[config.mk]
export PLATFORM = ihp-sg13g2
export DESIGN_NAME = seg7_scan_mux
export DESIGN_NICKNAME = d
export VERILOG_FILES = /design/src/rtl/seg7_scan_mux.sv
export SDC_FILE = /design/constraint.sdc
export NUM_CORES = 1
export LEC_CHECK = 0
export BUFFER_PORTS_ARGS = -buffer_cell sg13g2_buf_2
export CAP_MARGIN = 10
export CORE_AREA = 20 20 145 210
export DETAILED_ROUTE_END_ITERATION = 8
export DIE_AREA = 0 0 165 230
export PLACE_DENSITY = 0.47
export SYNTH_ARGS = -nofsm -noshare
export SYNTH_HDL_FRONTEND = slang
export SYNTH_SLANG_ARGS = --single-unit
[constraint.sdc]
create_clock -name clk -period 1.8 [get_ports clk]
set_input_delay 0.18 -clock clk [delete_from_list [all_inputs] [get_ports clk]]
set_output_delay 0.18 -clock clk [all_outputs]
set_load 0.005 [all_outputs]
[src/rtl/seg7_scan_mux.sv]
// Four-digit 7-segment scan multiplexer. The displayed value is double-buffered and
// changes only at frame boundaries. A blanking gap separates digits, and leading zeros can be blanked.
module seg7_scan_mux #(
  parameter int SCAN_DIV     = 2500,
  parameter int BLANK_CYCLES = 16
) (
  input  logic        clk,
  input  logic        rst_n,
  input  logic        enable,
  input  logic [15:0] value_in,
  input  logic        load,
  input  logic        lz_blank_en,
  output logic [6:0]  seg_out,
  output logic [3:0]  dig_sel,
  output logic        frame_done
);

  localparam int MAX_PHASE = (SCAN_DIV > BLANK_CYCLES) ? SCAN_DIV : BLANK_CYCLES;
  localparam int CW        = $clog2(MAX_PHASE + 1);
  localparam logic [CW-1:0] SCAN_LAST  = CW'(SCAN_DIV - 1);
  localparam logic [CW-1:0] BLANK_LAST = CW'(BLANK_CYCLES - 1);

  typedef enum logic {
    PH_BLANK,
    PH_DRIVE
  } phase_e;

  phase_e        phase_q, phase_d;
  logic [CW-1:0] cnt_q, cnt_d;
  logic [1:0]    idx_q, idx_d;
  logic [15:0]   pending_q, pending_d;
  logic [15:0]   active_q, active_d;
  logic [6:0]    seg_q, seg_d;
  logic [3:0]    dig_q, dig_d;
  logic          frame_done_q, frame_done_d;
  logic          frame_end;

  function automatic logic [6:0] enc(input logic [3:0] nib);
    case (nib)
      4'h0: enc = 7'h3F;
      4'h1: enc = 7'h06;
      4'h2: enc = 7'h5B;
      4'h3: enc = 7'h4F;
      4'h4: enc = 7'h66;
      4'h5: enc = 7'h6D;
      4'h6: enc = 7'h7D;
      4'h7: enc = 7'h07;
      4'h8: enc = 7'h7F;
      4'h9: enc = 7'h6F;
      4'hA: enc = 7'h77;
      4'hB: enc = 7'h7C;
      4'hC: enc = 7'h39;
      4'hD: enc = 7'h5E;
      4'hE: enc = 7'h79;
      default: enc = 7'h71;
    endcase
  endfunction

  always_ff @(posedge clk) begin
    if (!rst_n) begin
      phase_q      <= PH_BLANK;
      cnt_q        <= '0;
      idx_q        <= '0;
      pending_q    <= '0;
      active_q     <= '0;
      seg_q        <= '0;
      dig_q        <= '0;
      frame_done_q <= 1'b0;
    end else begin
      phase_q      <= phase_d;
      cnt_q        <= cnt_d;
      idx_q        <= idx_d;
      pending_q    <= pending_d;
      active_q     <= active_d;
      seg_q        <= seg_d;
      dig_q        <= dig_d;
      frame_done_q <= frame_done_d;
    end
  end

  // A load coinciding with the frame boundary goes straight to active via pending_d.
  always_comb begin
    pending_d = load ? value_in : pending_q;
    active_d  = active_q;
    phase_d   = phase_q;
    cnt_d     = cnt_q;
    idx_d     = idx_q;
    frame_end = 1'b0;
    if (!enable) begin
      phase_d = PH_BLANK;
      cnt_d   = '0;
      idx_d   = '0;
    end else begin
      case (phase_q)
        PH_BLANK: begin
          if (cnt_q == BLANK_LAST) begin
            phase_d = PH_DRIVE;
            cnt_d   = '0;
          end else begin
            cnt_d = cnt_q + 1'b1;
          end
        end
        default: begin
          if (cnt_q == SCAN_LAST) begin
            phase_d = PH_BLANK;
            cnt_d   = '0;
            idx_d   = idx_q + 2'd1;
            if (idx_q == 2'd3) begin
              frame_end = 1'b1;
              active_d  = pending_d;
            end
          end else begin
            cnt_d = cnt_q + 1'b1;
          end
        end
      endcase
    end
  end

  // Outputs are computed from next state so they update on the edge that changes the phase.
  always_comb begin
    logic [3:0] nib;
    logic       lz_hit;
    seg_d        = '0;
    dig_d        = '0;
    frame_done_d = frame_end;
    nib          = '0;
    lz_hit       = 1'b0;
    case (idx_d)
      2'd0: nib = active_d[3:0];
      2'd1: nib = active_d[7:4];
      2'd2: nib = active_d[11:8];
      default: nib = active_d[15:12];
    endcase
    case (idx_d)
      2'd0: lz_hit = 1'b0;
      2'd1: lz_hit = (active_d[15:4] == '0);
      2'd2: lz_hit = (active_d[15:8] == '0);
      default: lz_hit = (active_d[15:12] == '0);
    endcase
    if (phase_d == PH_DRIVE) begin
      dig_d = 4'd1 << idx_d;
      seg_d = (lz_blank_en && lz_hit) ? 7'h00 : enc(nib);
    end
  end

  assign seg_out    = seg_q;
  assign dig_sel    = dig_q;
  assign frame_done = frame_done_q;

endmodule

==> impl_metrics.py <==
metrics = {
    "status": {
        "status": "finished, violations left",
        "violations": "max-fanout violations",
    },
    "sta": {
        "fin_tns_setup_ns": 0,
        "finalHoldViolations": 0,
        "setup_viol": 0,
        "rsz0062_at_grt": "yes",
        "drv_fanout": 1,
        "slew-limit-headroom": 0.890,
        "min_period_over_period": 0.976,
        "tightest_slew_ns": 0.277,
        "clock.fmax_ghz": 0.569,
        "finalWorstSetupSlack_ns": 0.0432,
        "drv_slew": 0,
        "clock-skew-final_ns": 0.00972,
        "period_needed_ns": 1.76,
    },
    "yosys": {
        "synth_area_mm2": 0.00573,
        "synth_cells": 345,
        "ys_ff_latch": 59,
        "synthDistinctLibCells": 32,
        "synth_area_per_cell_um2": 16.6,
        "ys_warn_count": 1,
        "seq_area_frac_synth": 0.504,
    },
    "finish": {
        "regArea_mm2": 0.00289,
        "fill_cells": 1562,
        "syn_to_final_growth_pct": 31.4,
        "multi_input_area_mm2": 0.00269,
        "nets": 504,
        "layout-drive-gt1-share": 0.146,
        "diodes": 0,
        "most-common-layout-cells": "59 x dfrbpq_1, 59 x tiehi, 41 x buf_1, 38 x nand2_1, 36 x nor2_1",
    },
    "worst_setup_path": {
        "r2r-end": "seg_out[2]$_SDFF_PP0_",
        "setup.worst_path.start_class": "register",
        "cp-end-kind": "register",
        "required_ns": 1.96,
        "reg2reg_depth": 9,
        "crit_fanout": 7,
        "reg2reg_slack_ns": 0.04,
        "crit_type": "reg2reg",
        "r2r-start": "cnt_q[0]$_SDFF_PN0_",
        "crit_arrival_ns": 1.92,
    },
    "clocking": {
        "cts_hold_buf": 0,
        "cts_sinks": 59,
        "path_clk_slew_ns": 0.03,
        "clk_path_buf_depth": 2,
        "cts_root_buffer": "buf_8",
        "tritoncts": "done",
        "cts.htree.levels": 4,
        "numCtsBuffers": 17,
        "clk_latency_ns": 0.30,
    },
    "route": {
        "drtIter0Drc": 92,
        "ant_nets": 0,
        "drt_wl_total_um": 11100,
        "dr.pass1.iters": 4,
        "vias_per_cell": 5.38,
        "vias": 2617,
        "drc_errors": 0,
        "wire_per_inst_um": 22.9,
    },
    "worst_hold_path": {
        "hp-class": "in2reg",
        "hold_depth": 2,
        "min-delay-start": "enable",
        "min_to": "dig_sel[0]$_SDFF_PP0_",
    },
    "global_route": {
        "grt_util_metal4": 0,
        "antenna_found_initial": 0,
        "gr-total-overflow": 0,
        "grt_busiest_layer": "Metal2",
        "grt_pass1_wl_um": 17600,
        "grt_max_degree": 17,
        "grt_pass1_vias": 2803,
        "track_usage": 0.0427,
        "gr-usage-metal3": 0.0653,
        "use_metal2": 0.110,
    },
    "die": {
        "core_mm2": 0.0231,
        "die_h_um": 230,
        "die_area_mm2": 0.0380,
        "row_count": 49,
        "start_util": 0.248,
        "ios": 33,
        "tapCellCount": 0,
        "die_w_um": 165,
    },
    "place": {
        "io_buffers": 32,
        "routabilityCongestion": 0.495,
        "place_ws_ns": -0.0516,
        "dp_hpwl_um": 9010,
    },
    "pwr": {
        "power_mw": 3.72,
        "p_leak_nw": 1010,
        "powerDensity_mw_per_mm2": 494,
        "vdd_drop_max_mv": 6.91,
    },
    "job": {
        "max_cap_viol_count": 0,
    },
}
kinds of logic after synthesis:
| logic type | synth area share |
|---|---|
| AND/OR/NAND/NOR | 0.273 |
| flip-flops | 0.504 |
| AO/OA/AOI/OAI | 0.0709 |
| buffers and inverters | 0.0370 |
| multiplexers | 0.0858 |
| XOR/XNOR | 0.0278 |
| other | 0.00127 |
area by class of cell:
class | instances | area share
inverters | 10 | 0.00723
flip-flops and latches | 59 | 0.384
clock inverters | 5 | 0.00361
repair buffers | 81 | 0.0925
multi-input cells | 255 | 0.357
tie cells | 59 | 0.0569
clock buffers | 17 | 0.0995
synth_stat cells (all sizes together):
master / number / share of area
nand4: 7 / 0.013
nor2b: 7 / 0.011
nand2b: 7 / 0.011
and3: 1 / 0.0022
inv: 10 / 0.0095
and4: 3 / 0.0076
nand3b: 1 / 0.0022
nor3: 15 / 0.025
a21oi: 28 / 0.044
mux4: 1 / 0.0066
xor2: 5 / 0.013
or2: 3 / 0.0047
nand3: 11 / 0.017
a221oi: 5 / 0.013
nand2: 41 / 0.053
a22oi: 4 / 0.0076
buf: 20 / 0.028
tiehi: 1 / 0.0013
mux2: 25 / 0.079
and2: 28 / 0.044
nor4: 12 / 0.025
o21ai: 4 / 0.0063
xnor2: 6 / 0.015
nor2: 38 / 0.049
dfrbpq: 59 / 0.50
or4: 3 / 0.0076
worst max-delay path by stage:
| stage | from | endpoint | cells after the start |
|---|---|---|---|
| 6_report | cnt_q[0]$_SDFF_PN0_ | seg_out[2]$_SDFF_PP0_ | 9 |
| 5_1_grt | cnt_q[0]$_SDFF_PN0_ | seg_out[1]$_SDFF_PP0_ | 9 |
| 4_1_cts | cnt_q[4]$_SDFF_PN0_ | seg_out[2]$_SDFF_PP0_ | 9 |
| 3_5_place_dp | cnt_q[4]$_SDFF_PN0_ | seg_out[0]$_SDFF_PP0_ | 10 |
| 3_3_place_gp | cnt_q[4]$_SDFF_PN0_ | seg_out[2]$_SDFF_PP0_ | 9 |
| 2_1_floorplan | cnt_q[4]$_SDFF_PN0_ | seg_out[0]$_SDFF_PP0_ | 9 |
repair_timing:
item                                   CTS  global route
setup endpoints to repair                7             7
gates resized for setup                  1            10
pin swaps                                2            13
endpoints found under the hold margin    0             0
setup buffers                            2             2
sequential cells by signal (all words and copies together) (netlist names):
name and cells:
active_q 16, cnt_q 12, dig_sel 4, frame_done 1, idx_q 2, pending_q 16
phase_q 1, seg_out 7
power breakdown:
part           internal [mW]  switching, mW  total (mW)
Combinational         0.0428         0.0544      0.0972
Sequential              1.80        0.00369        1.80
Clock                   1.34          0.484        1.82
Total                   3.18          0.542        3.72
routing by layer:
metal,vias up,wire length (um)
Metal5,-,0
Metal4,0,152
Metal3,28,4700
Metal2,1130,6290
Metal1,1459,-
critical path, cell delays in order, from the launching register on:
cell and delay [ns]:
dfrbpq_1 0.18, nand4_1 0.19, nor4_2 0.19, and4_2 0.25
mux2_1 0.20, nor3_2 0.10, nand3_1 0.18, o21ai_1 0.16
buf_4 0.15, a221oi_1 0.04
through the flow:
step	util	instances	hold slack [ns]	area, um2
after floorplan	-	403	0.269	6150
final	0.326	486	0.0974	7530
after detailed placement	0.288	460	0.291	6650
after global routing	0.326	486	0.0752	7530
after global placement	0.288	460	0.289	6650
after CTS	0.322	484	0.0703	7450
Note: power is estimated with default switching activity, not from simulation.
